File: src/rtl/led_pattern_gen.sv
// LED pattern generator: chase-up, chase-down, ping-pong and centre-out/in
// patterns, advanced one step every speed+1 beat cycles.
module led_pattern_gen #(
  parameter int N  = 8,
  parameter int PW = 4
) (
  input  logic                    beat,
  input  logic                    rst,
  input  logic [3:0]              func,
  input  logic [1:0]              mode,
  input  logic [PW-1:0]           speed,
  input  logic                    pause,
  output logic [N-1:0]            L,
  output logic [$clog2(2*N)-1:0]  pos,
  output logic                    wrap
);

  localparam int PHW = $clog2(2*N);
  localparam logic [N-1:0] ONE = {{(N-1){1'b0}}, 1'b1};

  typedef enum logic [1:0] {
    MODE_UP       = 2'd0,
    MODE_DOWN     = 2'd1,
    MODE_PINGPONG = 2'd2,
    MODE_CENTRE   = 2'd3
  } mode_e;

  logic [PW-1:0]  pc_q, pc_d;
  logic [PHW-1:0] ph_q, ph_d;
  mode_e          mode_q, mode_d;
  logic [N-1:0]   led_q, led_d;
  logic           wrap_q, wrap_d;

  logic           blank;
  logic           modeChange;
  logic           step;
  logic [PHW-1:0] lastPhase;
  logic [PHW-1:0] centreDist;
  logic [N-1:0]   stepPattern;

  assign blank      = (func == 4'b0000) || (func == 4'b0011);
  assign modeChange = (mode_e'(mode) != mode_q);
  assign step       = (pc_q == speed);
  assign lastPhase  = (mode_q == MODE_PINGPONG) ? PHW'(2*N-1) : PHW'(N-1);

  // Pattern that the next step will load, from the registered mode and phase.
  always_comb begin
    stepPattern = '0;
    centreDist  = '0;
    case (mode_q)
      MODE_UP:   stepPattern = ONE << ph_q;
      MODE_DOWN: stepPattern = ONE << (PHW'(N-1) - ph_q);
      MODE_PINGPONG: begin
        if (ph_q < PHW'(N)) begin
          stepPattern = ONE << ph_q;
        end else begin
          stepPattern = ONE << (PHW'(2*N-1) - ph_q);
        end
      end
      MODE_CENTRE: begin
        centreDist  = (ph_q < PHW'(N/2)) ? ph_q : (PHW'(N-1) - ph_q);
        stepPattern = (ONE << (PHW'(N/2-1) - centreDist)) |
                      (ONE << (PHW'(N/2) + centreDist));
      end
      default: stepPattern = '0;
    endcase
  end

  // Priority below reset: blank, then mode change, then pause, then step.
  always_comb begin
    pc_d   = pc_q;
    ph_d   = ph_q;
    mode_d = mode_q;
    led_d  = led_q;
    wrap_d = 1'b0;
    if (blank) begin
      pc_d   = '0;
      ph_d   = '0;
      led_d  = '0;
      mode_d = mode_e'(mode);
    end else if (modeChange) begin
      mode_d = mode_e'(mode);
      pc_d   = '0;
      ph_d   = '0;
    end else if (!pause) begin
      if (step) begin
        led_d  = stepPattern;
        pc_d   = '0;
        wrap_d = (ph_q == lastPhase);
        ph_d   = (ph_q == lastPhase) ? '0 : ph_q + PHW'(1);
      end else begin
        pc_d = pc_q + PW'(1);
      end
    end
  end

  always_ff @(posedge beat) begin
    if (rst) begin
      pc_q   <= '0;
      ph_q   <= '0;
      mode_q <= MODE_UP;
      led_q  <= '0;
      wrap_q <= 1'b0;
    end else begin
      pc_q   <= pc_d;
      ph_q   <= ph_d;
      mode_q <= mode_d;
      led_q  <= led_d;
      wrap_q <= wrap_d;
    end
  end

  assign L    = led_q;
  assign pos  = ph_q;
  assign wrap = wrap_q;

endmodule

File: config.mk
export PLATFORM = ihp-sg13g2
export DESIGN_NAME = led_pattern_gen
export DESIGN_NICKNAME = d
export VERILOG_FILES = /design/src/rtl/led_pattern_gen.sv
export SDC_FILE = /design/constraint.sdc
export NUM_CORES = 1
export LEC_CHECK = 0
export BUFFER_PORTS_ARGS = -buffer_cell sg13g2_buf_2
export CAP_MARGIN = 0
export CORE_UTILIZATION = 50
export DETAILED_ROUTE_END_ITERATION = 8
export HOLD_SLACK_MARGIN = 0.08
export PLACE_DENSITY = 0.81
export SYNTH_ARGS = -nofsm -noshare
export SYNTH_HDL_FRONTEND = slang
export SYNTH_SLANG_ARGS = --single-unit
File: constraint.sdc
create_clock -name beat -period 1.2 [get_ports beat]
set_clock_uncertainty 0.2 [all_clocks]
set_input_delay 0.06 -clock beat [delete_from_list [all_inputs] [get_ports beat]]
set_output_delay 0.06 -clock beat [all_outputs]
set_load 0.005 [all_outputs]
File: ihp-sg13g2_excerpts/config.mk
# Excerpt of ihp-sg13g2/config.mk
# A value set with ?= is a default, which the design's own settings replace.
export DONT_USE_CELLS += \
sg13g2_lgcp_1 \
sg13g2_sighold \
sg13g2_slgcp_1 \
sg13g2_dfrbp_2
export MIN_ROUTING_LAYER    ?= Metal2
export MAX_ROUTING_LAYER    ?= Metal5
File: ihp-sg13g2_excerpts/tech.lef
# Excerpt of ihp-sg13g2/lef/sg13g2_tech.lef
LAYER Metal2
  TYPE ROUTING ;
  DIRECTION VERTICAL ;
  PITCH 0.48 ;
  WIDTH 0.20 ;
END Metal2
LAYER Metal3
  TYPE ROUTING ;
  DIRECTION HORIZONTAL ;
  PITCH 0.42 ;
  WIDTH 0.20 ;
END Metal3
LAYER Metal4
  TYPE ROUTING ;
  DIRECTION VERTICAL ;
  PITCH 0.48 ;
  WIDTH 0.20 ;
END Metal4
LAYER Metal5
  TYPE ROUTING ;
  DIRECTION HORIZONTAL ;
  PITCH 0.42 ;
  WIDTH 0.20 ;
END Metal5
# Excerpt of ihp-sg13g2/lef/sg13g2_stdcell.lef
SITE CoreSite
  CLASS CORE ;
  SIZE 0.48 BY 3.78 ;
END CoreSite
File: ihp-sg13g2_excerpts/setRC.tcl
# Excerpt of ihp-sg13g2/setRC.tcl
# kohm/um and pF/um, for estimates until the routed wires are extracted.
set_layer_rc -layer Metal2 -resistance 2.53519E-03 -capacitance 1.69121E-04
set_layer_rc -layer Metal3 -resistance 1.54329E-03 -capacitance 1.82832E-04
set_layer_rc -layer Metal4 -resistance 6.31424E-04 -capacitance 1.66454E-04
set_layer_rc -layer Metal5 -resistance 6.84051E-04 -capacitance 8.57431E-05
set_wire_rc -signal -resistance 2.07259E-03 -capacitance 1.73072E-04
set_wire_rc -clock -resistance 2.48603E-03 -capacitance 1.44812E-04
File: ihp-sg13g2_excerpts/cells.lib
/* An excerpt, not the whole library; the values are those that the flow read. Cells: for some kinds
   of gate, the type with the most instances after synthesis of run 1. It also covers part of the
   worst setup path after layout of run 1. Some of that path's arcs have their delay table, with
   only the index points near the path's slews and loads. Where several tables fit an arc's edges,
   the slowest sets its delay; tables that set no delay on this path are left out. Further tables
   are examples, with their first few index points only. Other cells, attributes and tables are
   omitted. */
/* ihp-sg13g2/lib/sg13g2_stdcell_typ_1p20V_25C.lib */
library (sg13g2_stdcell_typ_1p20V_25C) {
  delay_model : table_lookup;
  capacitive_load_unit (1,pf);
  leakage_power_unit : "1pW";
  time_unit : "1ns";
  voltage_unit : "1V";
  nom_temperature : 25;
  nom_voltage : 1.2;
  operating_conditions (sg13g2_stdcell_typ_1p20V_25C) {
    process : 1;
    temperature : 25;
    voltage : 1.2;
  }
  power_lut_template (POWER_7x7ds1) {
    variable_1 : input_transition_time;
    variable_2 : total_output_net_capacitance;
  }
  lu_table_template (TIMING_DELAY_7x7ds1) {
    variable_1 : input_net_transition;
    variable_2 : total_output_net_capacitance;
  }
  power_lut_template (passive_POWER_7x1ds1) {
    variable_1 : input_transition_time;
  }
  cell (sg13g2_a21oi_1) {
    area : 9.072;
    cell_leakage_power : 114.477;
    pin (Y) {
      direction : "output";
      function : "!((A1*A2)+B1)";
      internal_power () {
        related_pin : "B1";
        rise_power (POWER_7x7ds1) {
          index_1 ("0.0186, 0.0966, 0.174");
          index_2 ("0.001, 0.0234");
          values ( \
            "0.00220478, 0.00264468", \
            "0.00214634, 0.00240001", \
            "0.00229774, 0.00232475" \
          );
        }
      }
    }
    pin (A1) {
      direction : "input";
      capacitance : 0.00301392;
    }
    pin (A2) {
      direction : "input";
      capacitance : 0.00304949;
    }
    pin (B1) {
      direction : "input";
      capacitance : 0.00287829;
    }
  }
  cell (sg13g2_buf_1) {
    area : 7.2576;
    pin (X) {
      direction : "output";
      function : "A";
      timing () {
        related_pin : "A";
        timing_sense : positive_unate;
        timing_type : combinational;
        cell_fall (TIMING_DELAY_7x7ds1) {
          index_1 ("0.0966, 0.174, 0.3294, 0.6408");
          index_2 ("0.001, 0.0234");
          values ( \
            "0.0854813, 0.142136", \
            "0.105421, 0.163464", \
            "0.132725, 0.194589", \
            "0.16867, 0.237272" \
          );
        }
      }
    }
    pin (A) {
      direction : "input";
      capacitance : 0.00226339;
    }
  }
  cell (sg13g2_buf_2) {
    area : 9.072;
    pin (X) {
      direction : "output";
      function : "A";
      timing () {
        related_pin : "A";
        timing_sense : positive_unate;
        timing_type : combinational;
        cell_fall (TIMING_DELAY_7x7ds1) {
          index_1 ("0.0186, 0.0966, 0.174");
          index_2 ("0.001, 0.0468");
          values ( \
            "0.0610477, 0.122568", \
            "0.0973287, 0.160149", \
            "0.121182, 0.185907" \
          );
        }
      }
    }
    pin (A) {
      direction : "input";
      capacitance : 0.00261926;
    }
  }
  cell (sg13g2_dfrbpq_1) {
    area : 48.9888;
    cell_leakage_power : 510.516;
    pin (Q) {
      direction : "output";
      function : "IQ";
    }
    pin (CLK) {
      direction : "input";
      capacitance : 0.00276968;
      internal_power () {
        rise_power (passive_POWER_7x1ds1) {
          index_1 ("0.0186, 0.0966");
          values ( \
            "0.0110468, 0.0106605" \
          );
        }
      }
    }
    pin (D) {
      direction : "input";
      capacitance : 0.00141962;
    }
    pin (RESET_B) {
      direction : "input";
      capacitance : 0.00508666;
    }
    ff (IQ,IQN) {
      clear : "RESET_B'";
      clocked_on : "CLK";
      next_state : "D";
    }
  }
  cell (sg13g2_dlygate4sd3_1) {
    area : 16.3296;
    pin (X) {
      direction : "output";
      function : "A";
      timing () {
        related_pin : "A";
        timing_sense : positive_unate;
        timing_type : combinational;
        cell_fall (TIMING_DELAY_7x7ds1) {
          index_1 ("0.0186, 0.0966");
          index_2 ("0.001, 0.0234");
          values ( \
            "0.35893, 0.437052", \
            "0.402075, 0.480173" \
          );
        }
      }
    }
    pin (A) {
      direction : "input";
      capacitance : 0.00150175;
    }
  }
  cell (sg13g2_nand3_1) {
    area : 9.072;
    cell_leakage_power : 87.1848;
    pin (Y) {
      direction : "output";
      function : "!(A*B*C)";
      timing () {
        related_pin : "B";
        timing_sense : negative_unate;
        timing_type : combinational;
        cell_fall (TIMING_DELAY_7x7ds1) {
          index_1 ("0.0966, 0.174");
          index_2 ("0.001, 0.0234, 0.039");
          values ( \
            "0.0793009, 0.223065, 0.316535", \
            "0.0964369, 0.254611, 0.349713" \
          );
        }
      }
    }
    pin (A) {
      direction : "input";
      capacitance : 0.00287977;
    }
    pin (B) {
      direction : "input";
      capacitance : 0.00300949;
    }
    pin (C) {
      direction : "input";
      capacitance : 0.00297917;
    }
  }
  cell (sg13g2_nor2_1) {
    area : 7.2576;
    pin (Y) {
      direction : "output";
      function : "!(A+B)";
      timing () {
        related_pin : "B";
        timing_sense : negative_unate;
        timing_type : combinational;
        cell_rise (TIMING_DELAY_7x7ds1) {
          index_1 ("0.0186, 0.0966");
          index_2 ("0.001, 0.0234");
          values ( \
            "0.0354437, 0.167884", \
            "0.0583183, 0.203188" \
          );
        }
      }
    }
    pin (A) {
      direction : "input";
      capacitance : 0.00304068;
    }
    pin (B) {
      direction : "input";
      capacitance : 0.00291906;
    }
  }
  cell (sg13g2_nor2_2) {
    area : 10.8864;
    pin (Y) {
      direction : "output";
      function : "!(A+B)";
      timing () {
        related_pin : "A";
        timing_sense : negative_unate;
        timing_type : combinational;
        cell_rise (TIMING_DELAY_7x7ds1) {
          index_1 ("0.0186, 0.0966, 0.174");
          index_2 ("0.001, 0.0234");
          values ( \
            "0.0393946, 0.106203", \
            "0.0627281, 0.136898", \
            "0.0745904, 0.16073" \
          );
        }
      }
    }
    pin (A) {
      direction : "input";
      capacitance : 0.00580332;
    }
    pin (B) {
      direction : "input";
      capacitance : 0.00560432;
    }
  }
  cell (sg13g2_xnor2_1) {
    area : 14.5152;
    pin (Y) {
      direction : "output";
      function : "!(A^B)";
      timing () {
        related_pin : "B";
        timing_sense : positive_unate;
        timing_type : combinational;
        when : "A";
        cell_fall (TIMING_DELAY_7x7ds1) {
          index_1 ("0.0186, 0.0966, 0.174");
          index_2 ("0.001, 0.0234, 0.039");
          values ( \
            "0.0719399, 0.16319, 0.226812", \
            "0.103958, 0.197621, 0.261463", \
            "0.124748, 0.219568, 0.283388" \
          );
        }
      }
    }
    pin (A) {
      direction : "input";
      capacitance : 0.00562179;
    }
    pin (B) {
      direction : "input";
      capacitance : 0.00508831;
    }
  }
}
-- After elaboration in Yosys (flattened, before gate mapping)
Cells that the tools add are included.
- mux-type cells: 8
- shift operators: 5
- $lt $le $gt $ge: 2
- add/subtract/negate cells: 6
- reduce and logical (&&, ||, !) cells: 9
- bitwise logic cells: 4
- equality and inequality tests: 7
- operators with widths (cell ; count):
    left shift 1 x 4 -> 8 bit, first input constant ; 5
    one-hot mux 8 bit (4 select lines) ; 1
    2-to-1 mux 4 bit ; 4
    adder 4 x 1 -> 4 bit, second input constant ; 2
    == test 4 bit ; 2
    2-to-1 mux 8 bit ; 1
    bitwise OR 8 bit ; 1
    OR reduction 5 bit ; 1
    adder 3 x 4 -> 4 bit, first input constant ; 1
    == test 2 bit, second input constant ; 2
    == test 4 x 2 -> 1 bit, second input constant ; 1
    logical NOT 4 bit ; 1
    < comparator 4 x 3 -> 1 bit, second input constant ; 1
    < comparator 4 bit, second input constant ; 1
    2-to-1 mux 2 bit ; 2
    subtractor 2 x 4 -> 4 bit, first input constant ; 1
    subtractor 3 x 4 -> 4 bit, first input constant ; 1
    subtractor 4 bit, first input constant ; 1
    NOT 1 bit ; 3
    AND reduction 3 bit ; 1
    OR reduction 3 bit ; 1
    == test 2 x 1 -> 1 bit, second input constant ; 1
    logical NOT 2 bit ; 1
    inequality test 2 bit ; 1
    other kinds (4) ; 4
- flip-flop bits (word level): 19
- logic and storage cells: 46
- input bits: 13

-- Depth between registers and ports, before layout
Gate-level depths: netlist of run 1.
- word-level depth: 6
- mapped depth: 7

-- Worst setup path after synthesis of run 1
Ideal clock, no wire load.
- path type: register to register
- start point: register pc_q[1]
- end point: register led_q[7], in the netlist L[7]
- arrival: 826 ps
- stages on the path, launching flop included: 6
- path slack: 36 ps
- clock period less this slack: 1164 ps
- data required time: 862 ps
- setup time: 138 ps
- cell sequence: dfrbpq_1 xor2_1 nor3_2 nand3_1 buf_4 a221oi_1
- cells in the longest elaborated chain, start to end: 2
- ends and longest elaborated chain (element ; line ; text):
    start: declaration ; 28 ; logic [PW-1:0] pc_q, pc_d;
    start signal: assignment ; 105 ; pc_q <= pc_d;
    == test 4 bit ; 43 ; assign step = (pc_q == speed);
    AND reduction 3 bit (no source line) ; -- ;
    end signal: assignment ; 108 ; led_q <= led_d;
    end: declaration ; 31 ; logic [N-1:0] led_q, led_d;
No other way between the ends.
A chain may end at the register's enable or synchronous reset.

-- Worst setup path in the final report of run 1
- start point: input port pause
- end point: register ph_q[2], in the netlist pos[2]
- cells in the longest elaborated chain, start to end: 2
- ends and longest elaborated chain (element ; line ; text):
    start: declaration ; 12 ; input logic pause,
    NOT 1 bit (no source line) ; -- ;
    AND reduction 2 bit (no source line) ; -- ;
    end signal: assignment ; 106 ; ph_q <= ph_d;
    end: declaration ; 29 ; logic [PHW-1:0] ph_q, ph_d;
No other way between the ends.

-- Use of the excerpt's cells after synthesis of run 1
- instances and area (cell type ; count ; area of all instances (µm²)):
    a21oi_1 ; 20 ; 181.4
    dfrbpq_1 ; 19 ; 930.8
    nand3_1 ; 13 ; 117.9
    nor2_1 ; 13 ; 94.3
    xnor2_1 ; 4 ; 58.1
    nor2_2 ; 3 ; 32.7
    buf_1 ; 3 ; 21.8
    other types (19) ; 72 ; 743.8
    total ; 147 ; 2180.8

-- Slew, load and delay along the final worst setup path of run 1
With extracted wires. A load is pins plus wire; the timer also models wire resistance, so a delay can differ from the table's value at that load.
- path type: input to register
- input arrival: 0.0600 ns
- arc by arc (cell type ; pins ; transitions ; wire delay to the input (ns) ; slew at the input (ns) ; fanout ; load capacitance (pF) ; arc delay (ns)):
    buf_2 ; A -> X ; fall -> fall ; 0.0000 ; 0.0000 ; 2 ; 0.0102 ; 0.0646
    dlygate4sd3_1 ; A -> X ; fall -> fall ; 0.0001 ; 0.0274 ; 2 ; 0.0116 ; 0.4007
    nor2_2 ; A -> Y ; fall -> rise ; 0.0001 ; 0.0625 ; 4 ; 0.0200 ; 0.1125
    nand3_1 ; B -> Y ; rise -> fall ; 0.0002 ; 0.1016 ; 4 ; 0.0196 ; 0.2006
    buf_1 ; A -> X ; fall -> fall ; 0.0003 ; 0.1834 ; 1 ; 0.0088 ; 0.1273
    xnor2_1 ; B -> Y ; fall -> fall ; 0.0001 ; 0.0406 ; 1 ; 0.0039 ; 0.0929
    nor2_1 ; B -> Y ; fall -> rise ; 0.0000 ; 0.0516 ; 1 ; 0.0030 ; 0.0571
- arrival: 1.1166 ns
- data required time: 1.0657 ns
- path slack: -0.0508 ns

==> results.cfg, run 1 <==
[detailed_routing]
top_layer_used = Metal5
wl_mm = 4.66
drt_iter0_markers = 112
vias = 1236
first_pass_iters = 4
drc = 0
routed-wl-metal3_mm = 1.65
wl_metal4_um = 277
wire_per_inst_um = 21.0
postRouteAntennaNets = 0
wl_metal2_mm = 2.71
post_drt_via_cell_ratio = 5.57

[floorplanning]
die_height_um = 101
die_w_um = 101
core_um2 = 4230
tap_cells = 0
dieArea_um2 = 10200
start_util_pct = 51.6
ios = 26
rows = 17

[placement]
finalWeightedCongestion = 0.471
numPortBuffers = 25
dpl_cell_area_um2 = 2630
dp_hpwl_mm = 3.50
post-place-ws_ns = -0.0464

[logic_synthesis]
synth_top_area_share_pct = 42.7
netlist_area_um2 = 2180
yosysSeqAreaShare_pct = 42.7
synth.avg_cell_area_um2 = 14.8
netlist_top_cells_area = dfrbpq_1 (43%), a21oi_1 (8.3%), xor2_1 (6.0%), nand3_1 (5.4%), a221oi_1 (5.3%)
yosys_warnings = 1
synth_seq_cells = 19
synthDistinctLibCells = 26
synth_top_area_cell = dfrbpq_1
syn_inst = 147

[global_route]
antenna_found_initial = 0
grt_max_degree = 9
grt_pass1_wl_mm = 7.46
grt_pass1_vias = 1212
grt-ovfl-total = 0
grt_usage_pct = 6.49

[clock_tree]
cts_buffers = 5
path_clk_slew_ns = 0.07
clkLatencyLatePin_ns = 0.20
cts_tree = done
h-tree-depth = 2
cts_sinks = 19
clk_path_buf_depth = 2
root_buffer = buf_2

[worst_setup_path]
critPathSlowestCell = dlygate4sd3_1
rrSetupSlack_ns = -0.04
cp_max_fo = 4
path_cells = buf_2 -> dlygate4sd3_1 -> nor2_2 -> nand3_1 -> buf_1 -> xnor2_1 -> nor2_1
critPathTopFamily = buffers and inverters
worstPathArrival_ns = 1.12
worst-setup-path-type = input pin to flip-flop
critical_path_buf_inv_count = 3
start_kind = input pin
critPathRequiredTime_ns = 1.07
critPathMaxStageDelay_ns = 0.40
endpoint_kind = flip-flop

[cells_and_area]
layout-drive-gt1-share_pct = 26.1
final_util_pct = 67.7
syn_to_final_growth_pct = 31.2
n_antenna_cell = 0
fin_area_um2 = 2860
finalNetCount = 236

[power]
finalPower_mw = 1.18
internal_power_uw = 994
p_leak_nw = 99.3
p_clk_share_pct = 18.8
pwr-share-comb_pct = 8.2
seq_power_share_pct = 73.0
switching_share_pct = 15.9
cellPowerDensity_nw_per_um2 = 413
p_switching_uw = 188
ir_drop_mv = 4.28

[timing]
fin_ws_ns = -0.0509
fmax_ghz = 0.799
finalSetupTns_ns = -0.288
slew_headroom_pct = 92.6
drv_slew = 0
fin_crit_sh_pct = 104
hold_viol_final = 0
worst_pin_slew_ns = 0.186
finalSetupViolCount = 10
period_needed_ns = 1.25
drv_fanout = 0
rsz0062_at_grt = true

[worst_hold_path]
hold_path.class = input pin to flip-flop

[outcome]
violations = setup timing
outcome = finished, violations left

[flow_run]
cap_violations = 0
[state kept, by name, indices dropped and copies added, names as in the netlist]
| register | count |
|---|---|
| L | 8 |
| wrap | 1 |
| pos | 4 |
| mode_q | 2 |
| pc_q | 4 |
[through the flow]
step	hold slack, ns	instances
6_report	0.0199	222
5_1_grt	0.0207	222
3_5_place_dp	-0.00595	205
3_3_place_gp	-0.00914	205
2_1_floorplan	-0.0872	165
4_1_cts	-0.0698	216
[worst min-delay path, cell delays in order]
cell and delay (ns):
buf_2 0.06, xor2_1 0.08, nor2_2 0.07, nand4_1 0.06, a21oi_1 0.06
[power groups by stage]
stage,Clock (mW),Sequential [mW],Combinational (mW)
floorplan,0,0.877,0.0462
finish,0.223,0.863,0.0967
global placement,0,0.876,0.0742
detailed placement,0,0.876,0.0764
CTS,0.233,0.861,0.0856
global route,0.260,0.861,0.107
[metal layers]
metal   vias up  GRT usage, %
Metal5        -             0
Metal4        3         0.189
Metal3       50          8.81
Metal2      534          18.3
Metal1      649             -
[cells by family after synthesis]
logic type | share of synthesized area [%]
other cells | 0.333
buf+inv | 5.74
xor+xnor | 8.65
compound gates | 16.1
flops | 42.7
simple gates | 26.5
[cells in the mapped netlist]
cell type  instances
tiehi              1
nand2b_2           2
nor2b_2            2
nor3_1             1
nor3_2             1
nand4_1            1
a21oi_1           20
a22oi_1            2
nand3b_1           1
and3_1             2
nor2_2             3
buf_1              3
buf_4              3
xor2_1             9
o21ai_1            2
nor4_1             1
a221oi_1           8
and2_1             2
inv_1             11
xnor2_1            4
dfrbpq_1          19
nor2b_1            9
a21o_1             1
nand2_1           13
nor2_1            13
nand3_1           13
[timing repair]
item,4_1_cts,5_1_grt
hold endpoints to repair,18,8
hold buffers,4,1
setup buffers,1,5
resized for setup,5,12
pin swaps,8,7
setup endpoints to repair,9,15
[final timing paths]
path / from / to / cells after the start
hold reg to reg: L[3] / L[3] / 2
hold / removal: speed[3] / pos[1] / 5
setup / recovery: pause / pos[2] / 7
setup reg to reg: pc_q[0] / pos[2] / 6
[layout make-up]
type                    count  area (um^2)
inverters                  11         59.9
fillers                   215         1360
tie cells                  19          138
clock inverters             1         5.44
repair buffers             57          512
clock buffers               5         45.4
flip-flops and latches     19          942
multi-input cells         110         1160
[cell usage in the layout, fill, tap and decap left out, drive strengths merged]
| cell | count |
|---|---|
| nand3b | 1 |
| dlygate4sd3 | 5 |
| xnor2 | 4 |
| o21ai | 2 |
| nand2 | 13 |
| buf | 57 |
| nand4 | 1 |
| and3 | 2 |
| nor4 | 1 |
| a22oi | 2 |
| and2 | 2 |
| nand2b | 2 |
| nor2b | 11 |
| dfrbpq | 19 |
| a21o | 1 |
| nand3 | 13 |
| xor2 | 9 |
| inv | 12 |
| nor2 | 16 |
| tiehi | 19 |
| a221oi | 8 |
| a21oi | 20 |
| nor3 | 2 |
(Power assumes the default switching activity.)
==> run 2: changes to the inputs <==
--- a/config.mk
+++ b/config.mk
@@ -6,11 +6,12 @@
 export NUM_CORES = 1
 export LEC_CHECK = 0
 export BUFFER_PORTS_ARGS = -buffer_cell sg13g2_buf_2
-export CAP_MARGIN = 0
 export CORE_UTILIZATION = 50
+export CTS_CLUSTER_DIAMETER = 200
 export DETAILED_ROUTE_END_ITERATION = 8
 export HOLD_SLACK_MARGIN = 0.08
 export PLACE_DENSITY = 0.81
+export RECOVER_POWER = 25
 export SYNTH_ARGS = -nofsm -noshare
 export SYNTH_HDL_FRONTEND = slang
 export SYNTH_SLANG_ARGS = --single-unit
==> run 2 against run 1 <==
Against the previous run:
- the run still ends with setup timing unresolved
- core utilization down 0.17 points
- flip-flop and latch count unchanged
- final cell count did not move
- routed wire length unchanged
- critical path depth unchanged
- via count stayed put
- clock power hardly changed
- global-route usage did not move
- non-clock buffer count did not move
- power barely moved
- sequential power hardly changed
- die area unchanged
- largest cell class unchanged
==> results.cfg, run 2 (synthesis results as in run 1) <==
[clock_tree]
cts_tree = done
path_clk_slew_ns = 0.07
cts_sinks = 19
clk_path_buf_depth = 2
root_buffer = buf_2
h-tree-depth = 2
cts_buffers = 5
clkLatencyLatePin_ns = 0.20

[timing]
drv_fanout = 0
fin_ws_ns = -0.0510
hold_viol_final = 0
fin_crit_sh_pct = 104
worst_pin_slew_ns = 0.186
finalSetupViolCount = 10
period_needed_ns = 1.25
drv_slew = 0
rsz0062_at_grt = true
fmax_ghz = 0.799
slew_headroom_pct = 92.6

[detailed_routing]
wl_mm = 4.66
postRouteAntennaNets = 0
wire_per_inst_um = 21.0
wl_metal4_um = 279
vias = 1236
post_drt_via_cell_ratio = 5.57
first_pass_iters = 4
drc = 0
drt_iter0_markers = 125
wl_metal2_mm = 2.70
routed-wl-metal3_mm = 1.65

[worst_setup_path]
cp_max_fo = 4
r2r_end = pos[2]
critPathMaxStageDelay_ns = 0.40
worstPathArrival_ns = 1.12
reg2reg_depth = 6
critPathRequiredTime_ns = 1.07
critPathSlowestCell = dlygate4sd3_1
endpoint_kind = flip-flop
rrSetupSlack_ns = -0.04
rr_startpoint = pc_q[0]
worst-setup-path-type = input pin to flip-flop
path_cells = buf_2 -> dlygate4sd3_1 -> nor2_2 -> nand3_1 -> buf_1 -> xnor2_1 -> nor2_1
start_kind = input pin

[cells_and_area]
mostFrequentLayoutCells = buf_2 (30), buf_1 (27), tiehi (19), a21oi_1 (19)
syn_to_final_growth_pct = 30.9
final_common_cell = buf_2
finalNetCount = 236
n_antenna_cell = 0
largest_reg_flops = 8
instances_no_fill = 222
layout-drive-gt1-share_pct = 24.3

[placement]
finalWeightedCongestion = 0.471
numPortBuffers = 25
dp_hpwl_mm = 3.50
post-place-ws_ns = -0.0464
dp.cells = 205

[floorplanning]
die_w_um = 101
core_um2 = 4230
ios = 26
tap_cells = 0
rows = 17
start_util_pct = 51.6
die_height_um = 101
dieArea_um2 = 10200

[worst_hold_path]
hold_path.class = input pin to flip-flop
hold-path-cell-count = 5
hold_path_end = pos[1]
worstHoldStart = speed[3]

[power]
p_leak_nw = 98.9
internal_power_uw = 994
ir_drop_mv = 4.27
p_switching_uw = 188
seq_power_share_pct = 73.0
switching_share_pct = 15.9
cellPowerDensity_nw_per_um2 = 414
p_clk_share_pct = 18.8
pwr-share-comb_pct = 8.2

[global_route]
grt_max_degree = 9
grt-ovfl-total = 0
grt_pass1_vias = 1212
grt_pass1_wl_mm = 7.46
grt_usage_pct = 6.49
antenna_found_initial = 0

[outcome]
outcome = finished, violations left
violations = setup timing

[flow_run]
cap_violations = 0
-- run 2: changes by cell type in the layout (fill, tap and decap cells not counted) --
cell	previous run	this run
buf_2	34	30
buf_1	23	27
-- run 2: worst max path at each step --
stage | cells after the start | from | to
floorplan | 5 | pc_q[1] | L[7]
global placement | 5 | pc_q[3] | L[7]
detailed placement | 5 | pc_q[3] | L[7]
CTS | 5 | pc_q[2] | L[1]
global route | 6 | pc_q[0] | pos[2]
finish | 7 | pause | pos[2]
-- run 2: layer usage --
metal	vias up	part of all wire, %	GRT usage, %
Metal1	649	-	-
Metal2	532	58	18.3
Metal3	52	35	8.81
Metal4	3	6.0	0.189
Metal5	-	0.54	0
-- run 2: power groups by stage --
stage / Clock, mW / Sequential [mW] / Combinational, mW
detailed placement: 0 / 0.876 / 0.0764
global placement: 0 / 0.876 / 0.0742
finish: 0.222 / 0.863 / 0.0965
global route: 0.260 / 0.861 / 0.107
floorplan: 0 / 0.877 / 0.0462
CTS: 0.233 / 0.861 / 0.0856
-- run 2: repair_timing --
action,4_1_cts,5_1_grt
setup buffers,1,5
resized for setup,5,12
hold buffers,4,1
endpoints found under the hold margin,18,8
pin swaps,8,7
setup endpoints to repair,9,15
-- run 2: layout make-up --
type | instances | area (um^2)
clock buffers | 5 | 45.4
clock inverters | 1 | 5.44
flip-flops and latches | 19 | 942
repair buffers | 57 | 504
inverters | 11 | 59.9
multi-input cells | 110 | 1160
tie cells | 19 | 138
fillers | 218 | 1370
-- run 2: critical path: cells and delay by family --
family                 cells  cell delay (ns)
buffers and inverters      3             0.59
AND/OR/NAND/NOR            3             0.37
XOR/XNOR                   1             0.09
-- run 2: stage by stage --
step | utilization, % | hold WS [ns] | power (mW) | instance area (um^2) | TNS, ns
finish | 67.5 | 0.0193 | 1.18 | 2850 | -0.286
CTS | 65.5 | -0.0698 | 1.18 | 2770 | -0.198
detailed placement | 62.2 | -0.00595 | 0.953 | 2630 | -0.212
floorplan | - | -0.0872 | 0.923 | 2310 | 0
global placement | 62.2 | -0.00914 | 0.950 | 2630 | 0
global route | 67.5 | 0.0207 | 1.23 | 2850 | -1.06
==> run 3: changes to the inputs <==
--- a/config.mk
+++ b/config.mk
@@ -9,9 +9,10 @@
 export CORE_UTILIZATION = 50
 export CTS_CLUSTER_DIAMETER = 200
 export DETAILED_ROUTE_END_ITERATION = 8
-export HOLD_SLACK_MARGIN = 0.08
 export PLACE_DENSITY = 0.81
 export RECOVER_POWER = 25
+export SKIP_CTS_REPAIR_TIMING = 1
+export SKIP_LAST_GASP = 1
 export SYNTH_ARGS = -nofsm -noshare
 export SYNTH_HDL_FRONTEND = slang
 export SYNTH_SLANG_ARGS = --single-unit
==> run 3 against run 2 <==
Against the previous run:
- register-to-register slack barely moved
- non-clock buffer count did not move
- combinational power is 2.5% lower
- the run still ends with setup timing unresolved
- design area decreased by 0.19%
- critical path depth increased by 1
- final cell count did not move
- global-route usage is 0.13 points lower
- setup slack lost 0.019 ns
- sequential share of layout area grew 0.063 points
- flip-flop and latch count stayed put
- clock power about the same
- via count increased by 0.81%
==> results.cfg, run 3 (synthesis results as in run 1) <==
[global_route]
grt_pass1_wl_mm = 7.30
antenna_found_initial = 0
grt-busiest-layer = Metal2
gr-usage-metal4_pct = 0.189
grt-ovfl-total = 0
grt_pass1_vias = 1188
grt_usage_pct = 6.36
grt_max_degree = 9
grt_use_metal3_pct = 8.61
use_metal2_pct = 18.0

[worst_setup_path]
crit_end = L[5]
rr_startpoint = pc_q[0]
startpoint = pause
worst-setup-path-type = input pin to flip-flop
r2r_end = L[5]
reg2reg_depth = 7
start_kind = input pin
critPathRequiredTime_ns = 1.08
cp_max_fo = 5
worstPathArrival_ns = 1.15
rrSetupSlack_ns = -0.05
endpoint_kind = flip-flop

[timing]
slew_headroom_pct = 92.6
drv_slew = 0
worst_pin_slew_ns = 0.186
drv_fanout = 0
period_needed_ns = 1.27
finalSetupViolCount = 10
hold_viol_final = 0
fin_crit_sh_pct = 106
fmax_ghz = 0.787
fin_ws_ns = -0.0703
rsz0062_at_grt = true

[clock_tree]
root_buffer = buf_2
cts_buffers = 5
path_clk_slew_ns = 0.07
h-tree-depth = 2
cts_tree = done
cts_sinks = 19
clk_path_buf_depth = 2
clkLatencyLatePin_ns = 0.20

[detailed_routing]
vias = 1246
drc = 0
first_pass_iters = 4
postRouteAntennaNets = 0
wl_mm = 4.64
drt_iter0_markers = 123
post_drt_via_cell_ratio = 5.61
wire_per_inst_um = 20.9

[cells_and_area]
fill_cells = 217
syn_to_final_growth_pct = 30.6
regArea_um2 = 942
finalNetCount = 236
instances_no_fill = 222
final_util_pct = 67.4
n_antenna_cell = 0
final_common_cell = buf_2
mostFrequentLayoutCells = buf_2 (30), buf_1 (28), tiehi (19), a21oi_1 (19)
largest_reg_flops = 8
multi_input_area_um2 = 1160
layout-drive-gt1-share_pct = 24.8

[floorplanning]
start_util_pct = 51.6
core_um2 = 4230
dieArea_um2 = 10200
tap_cells = 0
ios = 26
die_height_um = 101
rows = 17
die_w_um = 101

[flow_run]
cap_violations = 0

[placement]
dp_hpwl_mm = 3.50
dp.cells = 205
finalWeightedCongestion = 0.471
numPortBuffers = 25

[outcome]
violations = setup timing
outcome = finished, violations left

[power]
p_leak_nw = 99.1
ir_drop_mv = 4.22
cellPowerDensity_nw_per_um2 = 414

[worst_hold_path]
hold_path.class = input pin to flip-flop
==> run 3: metrics by stage <==
stage / power [mW] / cell area, um^2 / hold WS, ns / setup TNS [ns] / setup slack (ns)
finish: 1.18 / 2850 / 0.0659 / -0.388 / -0.0703
global placement: 0.950 / 2630 / -0.00914 / 0 / 0.0183
detailed placement: 0.953 / 2630 / -0.00595 / -0.212 / -0.0464
CTS: 1.17 / 2680 / -0.211 / -0.405 / -0.0865
floorplan: 0.923 / 2310 / -0.0872 / 0 / 0.0361
global route: 1.23 / 2850 / 0.0773 / -1.06 / -0.133
==> run 3: worst min path at each step <==
stage                      to  slack, ns  depth (start not counted)  startpoint
floorplan           mode_q[0]      -0.09                          1         rst
global placement    mode_q[0]     -0.009                          2         rst
detailed placement  mode_q[1]     -0.006                          2         rst
CTS                 mode_q[1]      -0.21                          2         rst
global route             wrap       0.08                          5    speed[1]
finish                 pos[1]       0.07                          5    speed[3]
==> run 3: layout make-up <==
type | count | area share [%]
Clock buffer | 5 | 1.59
Clock inverter | 1 | 0.191
Inverter | 11 | 2.10
Multi-Input combinational cell | 110 | 40.8
Sequential cell | 19 | 33.1
Tie cell | 19 | 4.84
Timing Repair Buffer | 57 | 17.4
==> run 3: layer usage <==
layer / vias up / wire (um) / share of wire [%]
Metal1: 648 / - / -
Metal2: 528 / 2670 / 57
Metal3: 67 / 1650 / 36
Metal4: 3 / 292 / 6.3
Metal5: - / 34 / 0.73
==> run 3: power by group <==
group          switching [mW]  internal, mW
Clock                   0.138        0.0855
Sequential            0.00321         0.860
Combinational          0.0482        0.0459
==> run 3: worst max-delay path, stage by stage <==
cell and delay [ns]:
buf_2 0.05, dlygate4sd3_1 0.42, nor2_2 0.12, nand3_1 0.15
buf_2 0.14, buf_1 0.08, nor2_2 0.05, a221oi_1 0.07
